[src/rtl/update_arbiter.sv]
// update_arbiter: round-robin, per-frame quota-limited serializer of requester records
// onto one registered valid/ready stream, with sticky overrun flags at tick boundaries.
module update_arbiter #(
    parameter int N     = 3,
    parameter int RW    = 81,
    parameter int QUOTA = 4
) (
    input  logic            clk,
    input  logic            rst,
    input  logic            tick,
    input  logic [N-1:0]    req_valid,
    input  logic [N*RW-1:0] req_data,
    output logic [N-1:0]    req_ready,
    output logic            out_valid,
    output logic [RW-1:0]   out_data,
    output logic [1:0]      out_src,
    input  logic            out_ready,
    output logic [N-1:0]    overrun,
    output logic [7:0]      frame_cnt
);
    typedef enum logic {EMPTY, FULL} state_t;
    state_t       state;
    logic         tick_q, tick_evt, free, gnt;
    logic [1:0]   ptr, win, cand;
    logic [N-1:0] elig;
    logic [3:0]   quota_cnt [N];

    assign tick_evt  = tick ^ tick_q;
    assign free      = state == EMPTY || out_ready;
    assign out_valid = state == FULL;
    assign req_ready = gnt ? N'(1) << win : '0;

    always_comb
        for (int i = 0; i < N; i++)
            elig[i] = rst && req_valid[i] && free && (quota_cnt[i] < 4'(QUOTA) || tick_evt);

    // scan from the farthest candidate back so the one right after ptr wins
    always_comb begin
        gnt  = 1'b0;
        win  = '0;
        cand = '0;
        for (int k = N; k >= 1; k--) begin
            cand = 2'((int'(ptr) + k) % N);
            if (elig[cand]) begin
                gnt = 1'b1;
                win = cand;
            end
        end
    end

    always_ff @(posedge clk or negedge rst) begin
        if (!rst) begin
            state     <= EMPTY;
            out_data  <= '0;
            out_src   <= '0;
            ptr       <= 2'(N - 1);
            tick_q    <= 1'b0;
            overrun   <= '0;
            frame_cnt <= '0;
            for (int i = 0; i < N; i++) quota_cnt[i] <= '0;
        end else begin
            tick_q <= tick;
            if (tick_evt) overrun <= overrun | (req_valid & ~req_ready);
            for (int i = 0; i < N; i++)
                if (gnt && win == 2'(i)) quota_cnt[i] <= tick_evt ? 4'd1 : quota_cnt[i] + 4'd1;
                else if (tick_evt) quota_cnt[i] <= '0;
            if (gnt) begin
                state    <= FULL;
                out_data <= req_data[int'(win)*RW +: RW];
                out_src  <= win;
                ptr      <= win;
            end else if (out_ready) begin
                state <= EMPTY;
            end
            frame_cnt <= tick_evt ? {7'd0, gnt} : frame_cnt + {7'd0, gnt && frame_cnt != 8'hFF};
        end
    end
endmodule

[config.mk]
export PLATFORM = ihp-sg13g2
export DESIGN_NAME = update_arbiter
export DESIGN_NICKNAME = d
export VERILOG_FILES = /design/src/rtl/update_arbiter.sv
export SDC_FILE = /design/constraint.sdc
export NUM_CORES = 1
export LEC_CHECK = 0
export BUFFER_PORTS_ARGS = -buffer_cell sg13g2_buf_2
export CAP_MARGIN = 20
export CORE_MARGIN = 24
export CORE_UTILIZATION = 35
export DETAILED_ROUTE_END_ITERATION = 8
export GPL_TIMING_DRIVEN = 0
export PLACE_DENSITY = 0.75
export SYNTH_ARGS = -nofsm -noshare
export SYNTH_HDL_FRONTEND = slang
export SYNTH_SLANG_ARGS = --single-unit
export TNS_END_PERCENT = 5
[constraint.sdc]
create_clock -name clk -period 1.2 [get_ports clk]
set_input_delay 0.12 -clock clk [delete_from_list [all_inputs] [get_ports clk]]
set_output_delay 0.12 -clock clk [all_outputs]
set_load 0.05 [all_outputs]
==> reports/metrics.cfg, run 1 <==
[die]
dieArea_um2=49200
die_w_um=222
die_h_um=222
num_io_pins=348
row_count=45
nWellTaps=0
start_util=0.358
core_um2=29600

[timing]
rsz0062_at_grt=true
finalClockSkew_ns=0.0108
slew_viol_final=0
fin_crit_sh=1.46
drv_fanout=1
worstMarginPinSlew_ns=0.275
period_needed_ns=1.75
fmax_mhz=571
hold_viol=0
timing.final.ws_setup_ns=-0.552
maxSlewHeadroom=0.890
setup_violations=108

[synthesis]
synthCells=598
yosysUniqueCellTypes=28
yosys.area.top_type=dfrbpq_1
synth.most_common_cell=dfrbpq_1
seq_area_frac_synth=0.491
synthesis.area_um2=10600
synthFlopType=dfrbpq_1
syn_avg_cell_area_um2=17.7
ys_ff_latch=106
yosys-top-cells-area=dfrbpq_1, and3_1, a22oi_1, o21ai_1, a21oi_2
synth_top_area_share=0.491
syn-num-nets=848
ys_warn_count=1
synth_common_cells=dfrbpq_1, o21ai_1, a22oi_1, and3_1, a21oi_1

[route]
dr.pass1.iters=4
drcViolationCount=0
drt_iter0_drc=494
drtAntennaViolNets=0
wirelength_mm=43.1
vias=7117
wire_per_inst_um=37.2
via_per_inst=6.14

[clock_network]
root_buffer=buf_8
cts_tree=done
cts_buffers=17
path_clk_slew_ns=0.03
clock_path_buffers=2
clock_sinks=106
htreeDepth=4
clk_latency_ns=0.31

[placement]
hpwl_mm=32.3
gp_congestion=0.613
dp.cells=1020
io_buffers=347

[setup_path]
path_common_cell=buf_16
path_class=register to register
path_cells=xnor2_1 > a221oi_1 > buf_4 > a221oi_1 > nand2_1 > buf_8 > buf_16 > buf_16 > buf_8 > buf_16 > buf_16 > buf_16 > buf_2 > a21oi_2 > o21ai_1
cp.arrival_ns=1.94
cp.required_ns=1.39
worstPathMaxFanout=8
reg2regPathDepth=15
rrSetupSlack_ns=-0.55
rr_endpoint=out_data[73]
r2r_start=tick_q
crit_path_top_delay_cell=dfrbpq_2
cp-end-kind=register
start_kind=register
slowest_delay_ns=0.19

[hold_path]
holdPathEnd=out_data[20]
whs_path_depth=3
hold_path.class=primary input to register
hold_path.startpoint=req_data[182]

[global_routing]
grt_pass1_wl_mm=56.3
track_usage=0.105
antenna_found_initial=0
grt_max_degree=17
grt_overflow=0
grt_pass1_vias=7086

[pwr]
seq_power_share=0.449
clock_power_share=0.244
p_leak_nw=911
total_power_mw=13.2
p_comb_frac=0.306
vdd_drop_max_mv=15.6
switching_share=0.287
switching_power_mw=3.79
power_density_nw_per_um2=727
p_int_mw=9.43

[layout]
nets=1396
n_antenna_cell=0
area_growth_pct=71.9
drive_gt1_frac=0.466
fin_cells=1159

[outcome]
status=finished with violations
violations=fanout limit, setup timing

[job]
maxCapViolCount=0

==> power groups by stage <==
stage	combinational (mW)	clock, mW	sequential [mW]
floorplan	0.944	0	7.00
global placement	3.22	0	5.95
detailed placement	3.36	0	5.95
CTS	3.80	3.27	5.92
global route	4.25	3.41	5.98
finish	4.05	3.23	5.94
==> cell usage in the layout, fill, tap and decap left out, types with 9 or more instances in the layout <==
cell	count
buf_2	378
dfrbpq_1	104
o21ai_1	88
and3_1	81
a22oi_1	81
dlygate4sd3_1	81
buf_1	49
buf_8	46
a21oi_1	44
a21oi_2	43
buf_16	38
buf_4	27
nor2_1	16
nand2_1	15
inv_1	14
nand3_1	9
==> how the worst max path moves through the flow <==
stage | from | end | cells after the start | slack (ns)
after floorplan | tick_q | quota_cnt[9] | 9 | -0.14
after global placement | rst | out_data[5] | 11 | -1.48
after detailed placement | rst | out_data[7] | 16 | -1.43
after CTS | tick_q | req_ready[0] | 11 | -0.49
after global routing | tick_q | out_data[73] | 15 | -0.65
final | tick_q | out_data[73] | 15 | -0.55
==> logic make-up after synthesis <==
logic type	after synthesis	synth area share
AO/OA/AOI/OAI	266	0.267
AND/OR/NAND/NOR	141	0.145
flip-flops	106	0.491
buffers and inverters	74	0.0806
XOR/XNOR	10	0.0137
multiplexers	1	0.00172
==> registers in the layout (all words and copies together), names as in the netlist <==
| signal | flops |
|---|---|
| quota_cnt | 9 |
| tick_q | 1 |
| overrun | 3 |
| frame_cnt | 8 |
| out_data | 81 |
| out_valid | 1 |
| ptr | 1 |
| out_src | 2 |
==> layout make-up <==
class	count	area (um^2)
Fill cell	1454	11400
Timing Repair Buffer	529	6290
Sequential cell	106	5200
Multi-Input combinational cell	418	4580
Buffer	64	1200
Clock buffer	26	815
Inverter	10	68.9
Clock inverter	6	32.7
==> per-stage QoR <==
stage                     area (um^2)  setup TNS [ns]  hold slack [ns]  setup WS (ns)  utilization
after floorplan                 10600          -10.87            0.152         -0.139            -
after global placement          13800         -211.00            0.235          -1.48        0.466
after detailed placement        14300         -125.63            0.237          -1.43        0.484
after CTS                       17100          -35.94        0.0000700         -0.493        0.578
after global routing            18200          -53.51         0.000158         -0.653        0.615
final                           18200          -42.73           0.0118         -0.552        0.615
==> worst max-delay path: cells and delay by family, from the launching register on <==
| family | cells | cell delay (ns) |
|---|---|---|
| AOI/OAI and AO/OA | 4 | 0.43 |
| xor gates and xnor gates | 1 | 0.16 |
| buffers and inverters | 9 | 0.73 |
| DFF | 1 | 0.19 |
| and+or+nand+nor | 1 | 0.11 |
==> what timing repair did <==
item / CTS / global route
setup buffers: 22 / 10
pin swaps: 30 / 40
endpoints found under the setup margin: 116 / 116
gates resized for setup: 169 / 40
hold buffers: 40 / 41
hold endpoints to repair: 31 / 28
==> per-layer routing <==
layer,vias up,global-route usage,routed length (um)
Metal5,-,0,13
Metal4,2,0.00893,2410
Metal1,3435,-,-
Metal3,310,0.167,18700
Metal2,3370,0.254,21900
Note: power is estimated with default switching activity, not from simulation.
==> inputs of run 2 (changes only) <==
--- a/config.mk
+++ b/config.mk
@@ -8,10 +8,12 @@
 export BUFFER_PORTS_ARGS = -buffer_cell sg13g2_buf_2
 export CAP_MARGIN = 20
 export CORE_MARGIN = 24
-export CORE_UTILIZATION = 35
+export CORE_UTILIZATION = 43
+export CTS_BUF_LIST = sg13g2_buf_8 sg13g2_buf_16
 export DETAILED_ROUTE_END_ITERATION = 8
 export GPL_TIMING_DRIVEN = 0
-export PLACE_DENSITY = 0.75
+export PLACE_DENSITY = 0.88
+export RECOVER_POWER = 100
 export SYNTH_ARGS = -nofsm -noshare
 export SYNTH_HDL_FRONTEND = slang
 export SYNTH_SLANG_ARGS = --single-unit
==> reports/metrics.cfg, run 2 (synthesis gave the netlist of run 1 again) <==
[outcome]
status=finished with violations  ; unchanged
violations=fanout limit, setup timing  ; unchanged

[layout]
layout_commonest_cell=buf_2  ; unchanged
area_growth_pct=56.1  ; was 71.9%
n_antenna_cell=0  ; unchanged
largest_register=out_data  ; unchanged
largest_register_ff_count=81  ; unchanged
nets=1339  ; was 1396
layout_common_cells=buf_2, buf_1, dfrbpq_1, o21ai_1  ; was buf_2, dfrbpq_1, o21ai_1
drive_gt1_frac=0.395  ; was 0.466
final_core_util=0.698  ; was 0.615
reg_top3=out_data x81, quota_cnt x9, frame_cnt x8  ; unchanged

[route]
wirelength_mm=40.1  ; was 43.1 mm
top_layer=Metal5  ; unchanged
wl_metal2_mm=19.8  ; was 21.9 mm
wire_per_inst_um=36.4  ; was 37.2 um
drt_iter0_drc=520  ; was 494
wl_metal4_mm=2.47  ; was 2.41 mm
drtAntennaViolNets=0  ; unchanged
dr.pass1.iters=5  ; was 4
drcViolationCount=0  ; unchanged
metal3_length_mm=17.8  ; was 18.7 mm
vias=6943  ; was 7117
via_per_inst=6.30  ; was 6.14

[die]
core_um2=23700  ; was 29600 um^2
die_h_um=205  ; was 222 um
die_w_um=205  ; was 222 um
num_io_pins=348  ; unchanged
row_count=40  ; was 45
start_util=0.447  ; was 0.358
nWellTaps=0  ; unchanged
dieArea_um2=42000  ; was 49200 um^2

[setup_path]
cp.required_ns=1.36  ; was 1.39 ns
cp-end-kind=register  ; unchanged
worstPathMaxFanout=8  ; unchanged
path_class=register to register  ; unchanged
start_kind=register  ; unchanged
cp.arrival_ns=1.89  ; was 1.94 ns

[placement]
gp_congestion=0.646  ; was 0.613
hpwl_mm=31.8  ; was 32.3 mm
dp_slack_ns=-1.73  ; was -1.43 ns
io_buffers=347  ; unchanged

[global_routing]
track_usage=0.121  ; was 0.105
grt_pass1_wl_mm=55.7  ; was 56.3 mm
grt_overflow=0  ; unchanged
grt_pass1_vias=6799  ; was 7086
antenna_found_initial=0  ; unchanged
grt_max_degree=17  ; unchanged

[timing]
setup_violations=108  ; unchanged
fmax_mhz=579  ; was 571 MHz
hold_viol=0  ; unchanged
drv_fanout=1  ; unchanged
slew_viol_final=0  ; unchanged
worstMarginPinSlew_ns=0.280  ; was 0.275 ns
finalClockSkew_ns=0.00461  ; was 0.0108 ns
fin_crit_sh=1.44  ; was 1.46
rsz0062_at_grt=true  ; unchanged
period_needed_ns=1.73  ; was 1.75 ns
maxSlewHeadroom=0.888  ; was 0.890
timing.final.ws_setup_ns=-0.527  ; was -0.552 ns

[pwr]
vdd_drop_max_mv=10.5  ; was 15.6 mV
p_leak_nw=601  ; was 911 nW
power_density_nw_per_um2=765  ; was 727 nW/um^2
total_power_mw=12.6  ; was 13.2 mW

[clock_network]
clock_path_buffers=2  ; unchanged
htreeDepth=4  ; unchanged
cts_tree=done  ; unchanged
clk_latency_ns=0.30  ; was 0.31 ns
cts_buffers=17  ; unchanged
path_clk_slew_ns=0.03  ; about the same
root_buffer=buf_8  ; unchanged
clock_sinks=106  ; unchanged

[job]
maxCapViolCount=0  ; unchanged

[hold_path]
hold_path.class=primary input to register  ; unchanged

-- run 2: path summary, 6_finish.rpt --
check	start	end	slack (ns)	depth (start not counted)
min in group asynchronous	rst	out_data[30]	0.07	1
hold / removal	req_data[194]	out_data[32]	0.01	3
setup reg to reg	tick_q	out_data[71]	-0.53	16
max in group asynchronous	rst	out_data[33]	0.29	4
hold reg to reg	overrun[2]	overrun[2]	0.28	2
setup / recovery	tick_q	out_data[71]	-0.53	16
-- run 2: area by class of cell --
| class | count | area, um^2 |
|---|---|---|
| fill | 1110 | 7150 |
| multi-input combinational | 418 | 4560 |
| sequential | 106 | 5200 |
| clock buffer | 17 | 749 |
| buffer | 64 | 983 |
| clock inverter | 15 | 81.6 |
| timing repair buffer | 472 | 4870 |
| inverter | 10 | 68.9 |
-- run 2: power by group --
group | switching [mW] | internal (mW)
clock network | 1.10 | 2.03
registers | 0.246 | 5.67
logic | 2.32 | 1.26
-- run 2: critical path, cell delays in order (launching register included) --
cell and delay [ns]:
dfrbpq_2 0.18, xnor2_1 0.12, buf_1 0.09, a221oi_1 0.13
buf_4 0.14, buf_1 0.08, o21ai_1 0.08, nand2_1 0.07
buf_8 0.09, buf_16 0.07, buf_16 0.07, buf_1 0.08
buf_8 0.09, buf_16 0.07, buf_16 0.07, a21oi_2 0.05
o21ai_1 0.10
-- run 2: metrics by stage --
step                std cells  TNS (ns)  cell area (um^2)  hold WS [ns]
floorplan                 598    -10.87             10600         0.152
global placement          945   -200.92             13800         0.236
detailed placement       1020   -159.58             14300         0.235
CTS                      1093    -39.77             16500      0.000176
global route             1102    -58.96             16500      0.000349
finish                   1102    -45.43             16500        0.0147
-- run 2: repair_timing --
item / 4_1_cts / 5_1_grt
hold endpoints to repair: 20 / 3
pin swaps: 26 / 8
setup buffers: 17 / 6
resized for setup: 147 / 16
endpoints found under the setup margin: 108 / 108
hold buffers: 25 / 3
-- run 2: per-layer routing --
| metal | vias to the layer above | GRT usage |
|---|---|---|
| Metal4 | 2 | 0.00409 |
| Metal3 | 349 | 0.190 |
| Metal5 | - | 0 |
| Metal1 | 3316 | - |
| Metal2 | 3276 | 0.303 |
